## src/rtl/load_down_counter_pkg.sv

```systemverilog
// Shared types and constants for the loadable down-counter.
// Holds the FSM state encoding and the default counter width.
package load_down_counter_pkg;

  localparam int DEFAULT_WIDTH = 4;

  typedef enum logic [1:0] {
    IDLE = 2'd0,
    RUN  = 2'd1,
    DONE = 2'd2
  } state_t;

endpackage : load_down_counter_pkg

```

## src/rtl/load_down_counter.sv

```systemverilog
// Loadable down-counter with optional auto-reload and a one-cycle terminal-count pulse.
// The FSM (IDLE/RUN/DONE) and all outputs are registered; next-state logic is combinational.
module load_down_counter
  import load_down_counter_pkg::*;
#(
  parameter int WIDTH = DEFAULT_WIDTH
) (
  input  logic             clk,
  input  logic             reset,
  input  logic             load_i,
  input  logic [WIDTH-1:0] load_val_i,
  input  logic             en_i,
  input  logic             auto_reload_i,
  input  logic             ack_i,
  output logic [WIDTH-1:0] count_o,
  output logic             tc_o,
  output logic             busy_o,
  output logic             done_o
);

  state_t           r_state;
  logic [WIDTH-1:0] r_count;
  logic [WIDTH-1:0] r_reload;
  logic             r_tc;
  logic             r_busy;
  logic             r_done;

  state_t           w_state_next;
  logic [WIDTH-1:0] w_count_next;
  logic [WIDTH-1:0] w_reload_next;
  logic             w_tc_next;

  // Load overrides everything; otherwise only RUN counts and only DONE reacts to ack.
  always_comb begin
    w_state_next  = r_state;
    w_count_next  = r_count;
    w_reload_next = r_reload;
    w_tc_next     = 1'b0;
    if (load_i) begin
      w_count_next  = load_val_i;
      w_reload_next = load_val_i;
      if (load_val_i == '0) begin
        w_state_next = DONE;
        w_tc_next    = 1'b1;
      end else begin
        w_state_next = RUN;
      end
    end else begin
      case (r_state)
        RUN: begin
          if (en_i) begin
            if (r_count == WIDTH'(1)) begin
              w_tc_next = 1'b1;
              if (auto_reload_i) begin
                w_count_next = r_reload;
              end else begin
                w_count_next = '0;
                w_state_next = DONE;
              end
            end else if (r_count > WIDTH'(1)) begin
              w_count_next = r_count - WIDTH'(1);
            end
          end
        end
        DONE: begin
          if (ack_i) begin
            w_state_next = IDLE;
          end
        end
        default: begin
          w_state_next = r_state;
        end
      endcase
    end
  end

  // Status flags are registered from the next state so they line up with count_o.
  always_ff @(posedge clk) begin
    if (!reset) begin
      r_state  <= IDLE;
      r_count  <= '0;
      r_reload <= '0;
      r_tc     <= 1'b0;
      r_busy   <= 1'b0;
      r_done   <= 1'b0;
    end else begin
      r_state  <= w_state_next;
      r_count  <= w_count_next;
      r_reload <= w_reload_next;
      r_tc     <= w_tc_next;
      r_busy   <= (w_state_next == RUN);
      r_done   <= (w_state_next == DONE);
    end
  end

  assign count_o = r_count;
  assign tc_o    = r_tc;
  assign busy_o  = r_busy;
  assign done_o  = r_done;

endmodule : load_down_counter

```

## config.mk

```make
export PLATFORM = asap7
export DESIGN_NAME = load_down_counter
export DESIGN_NICKNAME = d
export VERILOG_FILES = /design/src/rtl/load_down_counter_pkg.sv /design/src/rtl/load_down_counter.sv
export SDC_FILE = /design/constraint.sdc
export NUM_CORES = 1
export LEC_CHECK = 0
export ABC_CLOCK_PERIOD_IN_PS = 130
export BUFFER_PORTS_ARGS = -buffer_cell BUFx4_ASAP7_75t_R
export CAP_MARGIN = 20
export CORE_MARGIN = 2
export CORE_UTILIZATION = 48
export CORNER = BC
export DETAILED_ROUTE_END_ITERATION = 12
export PLACE_DENSITY = 0.82
export SYNTH_ARGS = -nofsm -noshare
export SYNTH_HDL_FRONTEND = slang
export SYNTH_SLANG_ARGS = --single-unit
```

## constraint.sdc

```tcl
# times in ps, capacitances in fF
create_clock -name clk -period 130 [get_ports clk]
set_input_delay 13 -clock clk [delete_from_list [all_inputs] [get_ports clk]]
set_output_delay 13 -clock clk [all_outputs]
set_load 1 [all_outputs]
```

==> implementation parameters, run 1 <==
Parameter                              Value

Status
  Run status ... complete, but fails checks
  Failing checks ... negative setup slack

Synthesis
  Post-synthesis instance total ... 81
  Library cell with the largest summed area after synthesis ... DFFHQNx1_ASAP7_75t_R
  Post-synth ARST share ... 0
  Share of Yosys cell area claimed by the top area cell type ... 0.369
  Main synth FF type ... DFFHQNx1_ASAP7_75t_R
  Post-Synthesis Cell Area ... approximately 10 um^2
  Top area cells in the synthesized netlist ... DFFHQNx1_ASAP7_75t_R (37%), OA21x2_ASAP7_75t_R (7.0%), INVx1_ASAP7_75t_R (5.1%), OR4x1_ASAP7_75t_R (4.0%), AND3x1_ASAP7_75t_R (3.4%)
  Sequential-to-total area share from yosys stat ... 0.369
  Synthesis Warnings ... 1
  Number of nets produced by synthesis ... 91
  Average cell area after synthesis ... 0.127 um^2
  Library cells used by synthesis ... 28
  Number of register bits inferred by synthesis ... 13

Routing
  Detailed Route Iter0 Violations ... 13
  Iteration count of the initial detailed-routing pass ... 2
  Number of vias in the routed layout ... 844
  Routed length per placed instance ... 1.71 um
  Drt total wl ... 244 um
  Post-DR vias/cell ... between 5 and 6
  Remaining number of nets flagged by the antenna check after routing ... 0
  DRC violation count after routing ... 0

Cells and area
  Layout filler cell count ... between 80 and 90
  Final core utilization ... 0.763
  Layout overhead on the synthesized area ... 45.5%
  Fraction of layout cells with a size suffix above 1 ... 0.523
  Final Instance Count excl. Fillers ... 143
  Diodes inserted ... 0
  Number of nets at the end of the flow ... 122

Floorplan
  Top-level I/O count ... 17
  Core area ... about 20 um^2
  Die Footprint ... 74.4 um^2
  Die Ht ... 8.63 um
  Starting Density ... 0.525
  Placement Rows ... 16
  Die extent in x ... approximately 8.6 um

Global route
  Number of global-route vias before repair ... 811
  Total global routing overflow ... 0
  Overall fraction of global-route tracks in use ... 0.0423
  Pin count of the biggest net entering global routing ... 11
  First-pass GRT wire length ... 397 um

Placement
  Final weighted congestion in routability-driven placement ... 0.502
  Detailed placement HPWL ... 185 um
  Count of input and output buffers ... 16
  Worst setup slack before clock tree synthesis ... -15.0 ps
  DP Cell Count ... ~140

Power and ir drop
  Fraction of power spent switching nets ... 0.271
  Internal power ... 0.310 mW
  Proportion of power drawn by combinational gates ... 0.273
  IR Drop Worst-Case VDD ... 12700 uV
  Clock network power share ... 0.327
  Net switching power of the design ... between 0.1 and 0.15 mW
  Power per cell area ... ~28000 nW/um^2
  Overall power after layout ... between 0.4 and 0.5 mW
  Leakage component of the power ... 9.94 nW
  Power share of the sequential group ... 0.400

Setup path
  Critical Path End Type ... flip-flop
  Crit-path cells ... OR3x1 -> OR3x1 -> OA211x2 -> NOR3x1
  Class of the most critical setup path ... flip-flop to flip-flop
  Stages on worst setup path ... 4
  Count of cells along the worst register-to-register path ... 4
  Max stage delay cell, worst path ... DFFHQNx1_ASAP7_75t_R
  Required @ worst endpoint ... 152 ps
  Worst stage delay on the critical path ... 44 ps
  Critical path buffers and inverters ... 0
  Worst endpoint data arrival time ... between 150 and 200 ps
  Most used cell along the critical path ... OR3x1_ASAP7_75t_R
  Worst-path fanout max ... 3
  Startpoint type of the worst setup path ... flip-flop
  Delay-heaviest family, CP ... simple AND/OR/NAND/NOR gates

STA
  Part of the cycle the worst path needs ... 1.09
  Count of pins over their slew limit ... 0
  Transition time at the pin with the least slew margin ... ~45 ps
  Highest clock rate ... 7060 MHz
  Hold slack ... about 1.8 ps
  Setup Viol. Count Final ... 13
  Worst max-slew margin expressed relative to the limit ... 0.859
  Final setup margin ... -11.6 ps
  Worst clock skew ... 3.55 ps
  Final-report hold violation count ... 0
  RSZ-0062 raised after global routing ... true
  Final critical delay including setup and external delays ... 142 ps

Clock tree
  TritonCTS sink count ... 13
  Root buffer cell ... BUFx2_ASAP7_75t_R
  Clock network latency to the later pin of the worst-skew pair ... 33 ps
  Number of levels in the clock H-tree ... 1
  Clock tree from TritonCTS ... done
  CTS Buf Count ... 3
  Clock edge transition at the registers on the reported setup and hold paths ... 22 ps
  Clk buf depth ... 2

Min path
  Hold Path Depth ... 2
  Class of the worst hold path ... input pin to flip-flop

Job
  MaxCap Viol Count ... 0
synthesized netlist by cell type (all sizes together), types with 2 or more instances:
library cell / n
AO32: 2
DFFHQN: 13
AND4: 2
INV: 14
OAI21: 3
OR4: 4
NOR2: 3
NAND2: 3
OR3: 4
AOI21: 3
AO21: 4
OA21: 7
AND3: 5
BUF: 5
state kept, by name (all words and copies together), names as in the netlist:
register	cells
busy_o	1
done_o	1
r_reload	4
count_o	4
r_state	2
tc_o	1
final timing paths:
kind	from	end	slack, ps
max	count_o[0]	done_o	-12
min	load_val_i[3]	count_o[3]	2
max reg2reg	count_o[0]	done_o	-12
min reg2reg	r_reload[3]	r_reload[3]	37
final cells by class:
| cell class | instances | area, um^2 | area share |
|---|---|---|---|
| Timing Repair Buffer | 31 | 3.31 | 0.221 |
| Tap cell | 32 | 0.933 | 0.0624 |
| Clock buffer | 4 | 0.452 | 0.0302 |
| Sequential cell | 13 | 3.82 | 0.255 |
| Multi-Input combinational cell | 49 | 5.66 | 0.378 |
| Inverter | 14 | 0.787 | 0.0526 |
routing by layer:
layer	vias to the layer above	wire, um	track usage
M7	-	0	0
M4	14	26	0.0188
M1	338	-	-
M2	429	84	0.0797
M3	63	123	0.0877
M5	0	10	0.0190
M6	0	0	0
cells in the final DEF, fill, tap and decap left out:
cell type,n
INVx1_ASAP7_75t_R,10
BUFx6f_ASAP7_75t_R,7
OR4x1_ASAP7_75t_R,4
BUFx4_ASAP7_75t_R,13
XNOR2x2_ASAP7_75t_R,1
AND3x2_ASAP7_75t_R,2
OA21x2_ASAP7_75t_R,7
OA31x2_ASAP7_75t_R,1
OR3x1_ASAP7_75t_R,4
AO32x1_ASAP7_75t_R,2
INVx8_ASAP7_75t_R,1
NOR2x1_ASAP7_75t_R,3
OA211x2_ASAP7_75t_R,1
OAI21x1_ASAP7_75t_R,3
NAND3x2_ASAP7_75t_R,1
AOI21x1_ASAP7_75t_R,3
OR2x2_ASAP7_75t_R,1
BUFx2_ASAP7_75t_R,3
BUFx12_ASAP7_75t_R,1
INVx3_ASAP7_75t_R,2
DFFHQNx2_ASAP7_75t_R,2
AND4x1_ASAP7_75t_R,2
AND3x4_ASAP7_75t_R,1
AND2x4_ASAP7_75t_R,1
DFFHQNx1_ASAP7_75t_R,11
AND3x1_ASAP7_75t_R,2
BUFx3_ASAP7_75t_R,11
OR5x1_ASAP7_75t_R,1
AND5x2_ASAP7_75t_R,1
NOR3x1_ASAP7_75t_R,1
AO21x1_ASAP7_75t_R,4
NAND2x1_ASAP7_75t_R,3
INVx2_ASAP7_75t_R,1
worst reg2reg max path, delay by kind of cell, from the launching register on:
family	cells	stage delay, ps
and+or+nand+nor	3	56
DFF	1	44
AOI/OAI and AO/OA	1	31
kinds of logic (layout without fill, tap and decap cells):
| kind of cell | count (synthesis) | in the layout | share of synthesized area |
|---|---|---|---|
| and+or+nand+nor | 27 | 27 | 0.265 |
| xor gates and xnor gates | 1 | 1 | 0.0156 |
| AOI/OAI and AO/OA | 21 | 21 | 0.227 |
| DFF | 13 | 13 | 0.369 |
| buffers and inverters | 19 | 49 | 0.123 |
through the flow:
stage                     instance area (um^2)  setup TNS [ps]
after detailed placement                  13.7           -85.0
final                                     15.0            -112
after global placement                    13.7           -81.7
after global routing                      15.0            -147
after CTS                                 14.9           -96.1
after floorplan                           10.7           -69.8
power by group through the flow:
stage,Sequential (mW),Clock [mW],Combinational (mW)
2_1_floorplan,0.173,0,0.0699
3_3_place_gp,0.175,0,0.102
3_5_place_dp,0.176,0,0.103
4_1_cts,0.170,0.138,0.113
5_1_grt,0.171,0.144,0.121
6_report,0.170,0.139,0.116
what timing repair did:
item                                    4_1_cts  5_1_grt
pin swaps                                    10        3
endpoints found under the setup margin       12       13
setup buffers                                 3        1
resized for setup                            16        1
hold buffers                                  0        0
Power figures use the tool's default switching activity.
==> inputs of run 2 (changes only) <==
Settings changed: CELL_PAD_IN_SITES_DETAIL_PLACEMENT from default to 1, CELL_PAD_IN_SITES_GLOBAL_PLACEMENT from default to 2, CORE_UTILIZATION 48 to 30, PLACE_DENSITY 0.82 to 0.81, SKIP_CTS_REPAIR_TIMING from default to 1, SLEW_MARGIN from default to 25.
==> implementation parameters, run 2 (same netlist as run 1, synthesis figures left out) <==
Parameter                              Value

Clock tree
  Root buffer cell ... BUFx2_ASAP7_75t_R
  CTS Buf Count ... 3 (unchanged)
  TritonCTS sink count ... 13 (unchanged)
  Clk buf depth ... 2 (unchanged)
  Clock tree from TritonCTS ... done
  Number of levels in the clock H-tree ... 1 (unchanged)
  Clock edge transition at the registers on the reported setup and hold paths ... 18 ps (-3 ps)
  Clock network latency to the later pin of the worst-skew pair ... 31 ps (-2 ps)

Floorplan
  Starting Density ... 0.314 (-0.211)
  Die Footprint ... 97.1 um^2 (+30%)
  Die extent in x ... 9.85 um (+14%)
  Core area ... 32.8 um^2 (+67%)
  Die Ht ... 9.85 um (+14%)
  Top-level I/O count ... 17 (unchanged)
  Placement Rows ... 21 (+5)

Global route
  Overall fraction of global-route tracks in use ... 0.0320 (-0.0103)
  Number of global-route vias before repair ... 822 (+1.4%)
  Pin count of the biggest net entering global routing ... 11 (unchanged)
  Total global routing overflow ... 0 (unchanged)
  First-pass GRT wire length ... 399 um (+0.50%)

Setup path
  Startpoint type of the worst setup path ... flip-flop
  Required @ worst endpoint ... 160 ps (+8 ps)
  Worst endpoint data arrival time ... 173 ps (+9 ps)
  Critical Path End Type ... flip-flop
  Worst-path fanout max ... 4 (+1)
  Class of the most critical setup path ... flip-flop to flip-flop

Status
  Failing checks ... negative setup slack
  Run status ... complete, but fails checks

Routing
  Remaining number of nets flagged by the antenna check after routing ... 0 (unchanged)
  Drt total wl ... 247 um (+1.2%)
  M2 wire length ... 99 um (+18%)
  Number of vias in the routed layout ... 829 (-1.8%)
  Post-DR vias/cell ... 5.31 (-10%)
  Iteration count of the initial detailed-routing pass ... 2 (unchanged)
  M3 wire len ... 121 um (-1.6%)
  Length of routed M4 wiring ... 17 um (-35%)
  DRC violation count after routing ... 0 (unchanged)
  Routed length per placed instance ... 1.58 um (-7.2%)
  Detailed Route Iter0 Violations ... 22 (+9)

STA
  Transition time at the pin with the least slew margin ... 43.6 ps (-1.51 ps)
  Worst max-slew margin expressed relative to the limit ... 0.864 (+0.00472)
  Highest clock rate ... 7010 MHz (-0.66%)
  RSZ-0062 raised after global routing ... true
  Final setup margin ... -12.6 ps (-0.934 ps)
  Final-report hold violation count ... 0 (unchanged)
  Setup Viol. Count Final ... 12 (-1)
  Final critical delay including setup and external delays ... 143 ps (+0.934 ps)
  Part of the cycle the worst path needs ... 1.10 (+0.00719)
  Count of pins over their slew limit ... 0 (unchanged)
  Worst clock skew ... 1.95 ps (-1.60 ps)

Power and ir drop
  Power share of the sequential group ... 0.445 (+0.045)
  Fraction of power spent switching nets ... 0.291 (+0.0197)
  IR Drop Worst-Case VDD ... 10200 uV (-20%)
  Net switching power of the design ... 0.111 mW (-3.5%)
  Clock network power share ... 0.242 (-0.085)
  Power per cell area ... 24800 nW/um^2 (-13%)
  Proportion of power drawn by combinational gates ... 0.313 (+0.040)
  Leakage component of the power ... 10.1 nW (+1.7%)
  Internal power ... 0.271 mW (-12%)

Cells and area
  Final design area excluding fillers ... 15.5 um^2 (+3.3%)
  Fraction of layout cells with a size suffix above 1 ... 0.561 (+0.0389)
  Top library cells by usage in the layout, fill and taps aside ... BUFx3_ASAP7_75t_R (14), BUFx4_ASAP7_75t_R (13), DFFHQNx1_ASAP7_75t_R (11)
  Diodes inserted ... 0 (unchanged)
  Layout overhead on the synthesized area ... 50.4%
  Final Instance Count excl. Fillers ... 156 (+9.1%)
  Number of nets at the end of the flow ... 125 (+2.5%)
  Most common cell after layout, fill and taps aside ... BUFx3_ASAP7_75t_R

Job
  MaxCap Viol Count ... 0 (unchanged)

Min path
  Class of the worst hold path ... input pin to flip-flop

Placement
  Post-place instance area ... 14.2 um^2 (+3.6%)
  Final weighted congestion in routability-driven placement ... 0.470 (-6.3%)
  Detailed placement HPWL ... 201 um (+9.1%)
  DP Cell Count ... 148 (+9.6%)
  Count of input and output buffers ... 16 (unchanged)
==> run 2: final cells by class <==
class,count,area (um^2)
Fill cell,233,17.3
Multi-Input combinational cell,49,5.77
Sequential cell,13,3.82
Timing Repair Buffer,34,3.54
Tap cell,42,1.22
Inverter,14,0.802
Clock buffer,4,0.292
==> run 2: worst max-delay path, stage by stage, from the launching register on <==
cell                  delay, ps
DFFHQNx1_ASAP7_75t_R         44
BUFx3_ASAP7_75t_R            18
AND4x1_ASAP7_75t_R           23
OA31x2_ASAP7_75t_R           26
NOR2x1_ASAP7_75t_R            8
AO32x1_ASAP7_75t_R           22
==> run 2: through the flow <==
step                      setup WS [ps]  hold slack (ps)  setup TNS, ps  utilization  power, mW
after detailed placement          -16.2             35.0          -92.2        0.434      0.282
after global placement            -14.1             35.6          -86.5        0.434      0.281
after global routing              -15.9             3.93           -144        0.472      0.394
after floorplan                   -15.0             18.1          -69.8            -      0.243
after CTS                         -16.8             1.93           -127        0.443      0.371
final                             -12.6             3.68           -104        0.472      0.383
==> run 2: power groups by stage <==
| stage | combinational [mW] | clock [mW] | sequential, mW |
|---|---|---|---|
| 6_report | 0.120 | 0.0925 | 0.170 |
| 5_1_grt | 0.125 | 0.0980 | 0.171 |
| 4_1_cts | 0.108 | 0.0937 | 0.170 |
| 3_5_place_dp | 0.107 | 0 | 0.175 |
| 3_3_place_gp | 0.106 | 0 | 0.175 |
| 2_1_floorplan | 0.0699 | 0 | 0.173 |
==> run 2: final timing paths <==
| kind | startpoint | end | slack (ps) | cells past startpoint |
|---|---|---|---|---|
| worst max-delay path | count_o[0] | count_o[2] | -13 | 5 |
| worst min-delay path | load_val_i[3] | r_reload[3] | 4 | 3 |
| worst min register to register | r_reload[3] | r_reload[3] | 36 | 1 |
| worst max register to register | count_o[0] | count_o[2] | -13 | 5 |
==> run 2: metal layers <==
layer  share of wire  global-route usage
M2              0.40              0.0650
M3              0.49              0.0615
M4             0.069              0.0165
M5             0.040              0.0134
M6                 0                   0
M7                 0                   0
==> inputs of run 3 (changes only) <==
Settings changed: CORE_MARGIN 2 to default.
==> implementation parameters, run 3 (same netlist as run 1, synthesis figures left out) <==
Parameter                              Value

Power and ir drop
  Overall power after layout ... 0.377 mW (-1.5%)
  Power per cell area ... 24700 nW/um^2 (-0.38%)
  IR Drop Worst-Case VDD ... 10600 uV (+4.3%)
  Leakage component of the power ... 9.99 nW (-1.2%)

Floorplan
  Die Ht ... 7.85 um (-20%)
  Die Footprint ... 61.7 um^2 (-36%)
  Die extent in x ... 7.85 um (-20%)
  Core area ... 32.8 um^2 (unchanged)
  Top-level I/O count ... 17 (unchanged)
  Starting Density ... 0.314 (unchanged)
  Placement Rows ... 21 (unchanged)

Global route
  Total global routing overflow ... 0 (unchanged)
  Overall fraction of global-route tracks in use ... 0.0482 (+0.0161)
  First-pass GRT wire length ... 365 um (-8.5%)
  Number of global-route vias before repair ... 840 (+2.2%)
  Pin count of the biggest net entering global routing ... 11 (unchanged)

Cells and area
  Layout filler cell count ... 239 (+2.6%)
  Top library cells by usage in the layout, fill and taps aside ... BUFx4_ASAP7_75t_R (13), BUFx3_ASAP7_75t_R (13), DFFHQNx1_ASAP7_75t_R (11)
  Diodes inserted ... 0 (unchanged)
  Layout overhead on the synthesized area ... 48.7%
  Fraction of layout cells with a size suffix above 1 ... 0.531 (-0.0304)
  Number of nets at the end of the flow ... 124 (-0.80%)
  Final design area excluding fillers ... 15.3 um^2 (-1.1%)
  Final Instance Count excl. Fillers ... 155 (-0.64%)

STA
  Transition time at the pin with the least slew margin ... 44.2 ps (+0.593 ps)
  Part of the cycle the worst path needs ... 1.11 (+0.0159)
  RSZ-0062 raised after global routing ... true
  Highest clock rate ... 6910 MHz (-1.4%)
  Worst clock skew ... 1.66 ps (-0.287 ps)
  Setup Viol. Count Final ... 12 (unchanged)
  Final setup margin ... -14.6 ps (-2.07 ps)
  Worst max-slew margin expressed relative to the limit ... 0.862 (-0.00185)
  Final critical delay including setup and external delays ... 145 ps (+2.07 ps)
  Count of pins over their slew limit ... 0 (unchanged)
  Final-report hold violation count ... 0 (unchanged)
  Hold slack ... 2.87 ps (-0.808 ps)

Setup path
  Crit-path cells ... BUFx6f -> AND3x2 -> AND4x1 -> OAI21x1 -> AO32x1
  Register-to-register setup slack ... -15 ps (-2 ps)
  Count of cells along the worst register-to-register path ... 5 (unchanged)
  Worst endpoint data arrival time ... 174 ps (about the same)
  Startpoint type of the worst setup path ... flip-flop
  Endpoint of the lowest-slack register-to-register path ... count_o[3]
  Class of the most critical setup path ... flip-flop to flip-flop
  Worst stage delay on the critical path ... 46 ps (+2 ps)
  Max stage delay cell, worst path ... DFFHQNx1_ASAP7_75t_R
  CP endpoint ... count_o[3]
  Timing startpoint of the critical path ... count_o[0]
  Worst-path fanout max ... 6 (+2)
  Critical Path End Type ... flip-flop
  Startpoint of the worst-slack reg-to-reg timing path ... count_o[0]
  Required @ worst endpoint ... 159 ps (about the same)

Placement
  Worst setup slack before clock tree synthesis ... -18.1 ps (-1.89 ps)
  Final weighted congestion in routability-driven placement ... 0.458 (-2.7%)
  Post-place instance area ... 14.1 um^2 (-0.82%)
  DP Cell Count ... 146 (-1.4%)
  Count of input and output buffers ... 16 (unchanged)
  Detailed placement HPWL ... 176 um (-13%)

Routing
  DRC violation count after routing ... 0 (unchanged)
  Remaining number of nets flagged by the antenna check after routing ... 0 (unchanged)
  Detailed Route Iter0 Violations ... 12 (-45%)
  Number of vias in the routed layout ... 845 (+1.9%)
  Post-DR vias/cell ... 5.45 (+2.6%)
  Drt total wl ... 229 um (-7.3%)
  Routed length per placed instance ... 1.48 um (-6.7%)
  Iteration count of the initial detailed-routing pass ... 2 (unchanged)

Clock tree
  CTS Buf Count ... 3 (unchanged)
  Number of levels in the clock H-tree ... 1 (unchanged)
  TritonCTS sink count ... 13 (unchanged)
  Root buffer cell ... BUFx2_ASAP7_75t_R
  Clk buf depth ... 2 (unchanged)
  Clock tree from TritonCTS ... done
  Clock network latency to the later pin of the worst-skew pair ... 31 ps (about the same)
  Clock edge transition at the registers on the reported setup and hold paths ... 18 ps (about the same)

Job
  MaxCap Viol Count ... 0 (unchanged)

Min path
  Class of the worst hold path ... input pin to flip-flop
  Beginning of the worst hold path ... load_val_i[3]

Status
  Failing checks ... negative setup slack
  Run status ... complete, but fails checks
[run 3: changes by cell type in the layout (fill, tap and decap cells not counted), sizes merged]
cell  delta
BUF      -1
[run 3: worst min path at each step]
stage             endpoint  cells after the start  slack (ps)
2_1_floorplan  r_reload[2]                      1          18
5_1_grt         count_o[3]                      2           2
3_5_place_dp   r_reload[3]                      1          36
4_1_cts         count_o[3]                      2           1
3_3_place_gp   r_reload[3]                      1          36
6_report       r_reload[3]                      3           3
[run 3: final cells by class]
class	count	area, um^2	area share
inverters	14	0.802	0.0525
well taps	42	1.22	0.0802
multi-input cells	49	5.66	0.370
clock buffers	4	0.292	0.0191
flip-flops and latches	13	3.82	0.250
repair buffers	33	3.48	0.228
[run 3: critical path: cells and delay by family, from the launching register on]
family	cells	cell delay [ps]
AND/OR/NAND/NOR	2	48
buffers and inverters	1	19
AO/OA/AOI/OAI	2	29
flip-flops	1	46
[run 3: routing by layer]
| metal | GRT usage | up-vias | wire length [um] |
|---|---|---|---|
| M1 | - | 342 | - |
| M2 | 0.102 | 447 | 87 |
| M3 | 0.0915 | 41 | 111 |
| M4 | 0.0201 | 15 | 18 |
| M5 | 0.0238 | 0 | 12 |
| M6 | 0 | 0 | 0 |
| M7 | 0 | - | 0 |
[run 3: power by group]
group	total, mW	internal, mW	switching [mW]
clock	0.0919	0.0409	0.0509
combinational	0.115	0.0661	0.0485
sequential	0.170	0.161	0.00930
total	0.377	0.268	0.109
[run 3: through the flow]
stage          TNS (ps)   util
2_1_floorplan     -69.8      -
5_1_grt            -145  0.466
3_5_place_dp       -106  0.430
6_report           -103  0.466
4_1_cts            -126  0.439
3_3_place_gp       -102  0.430
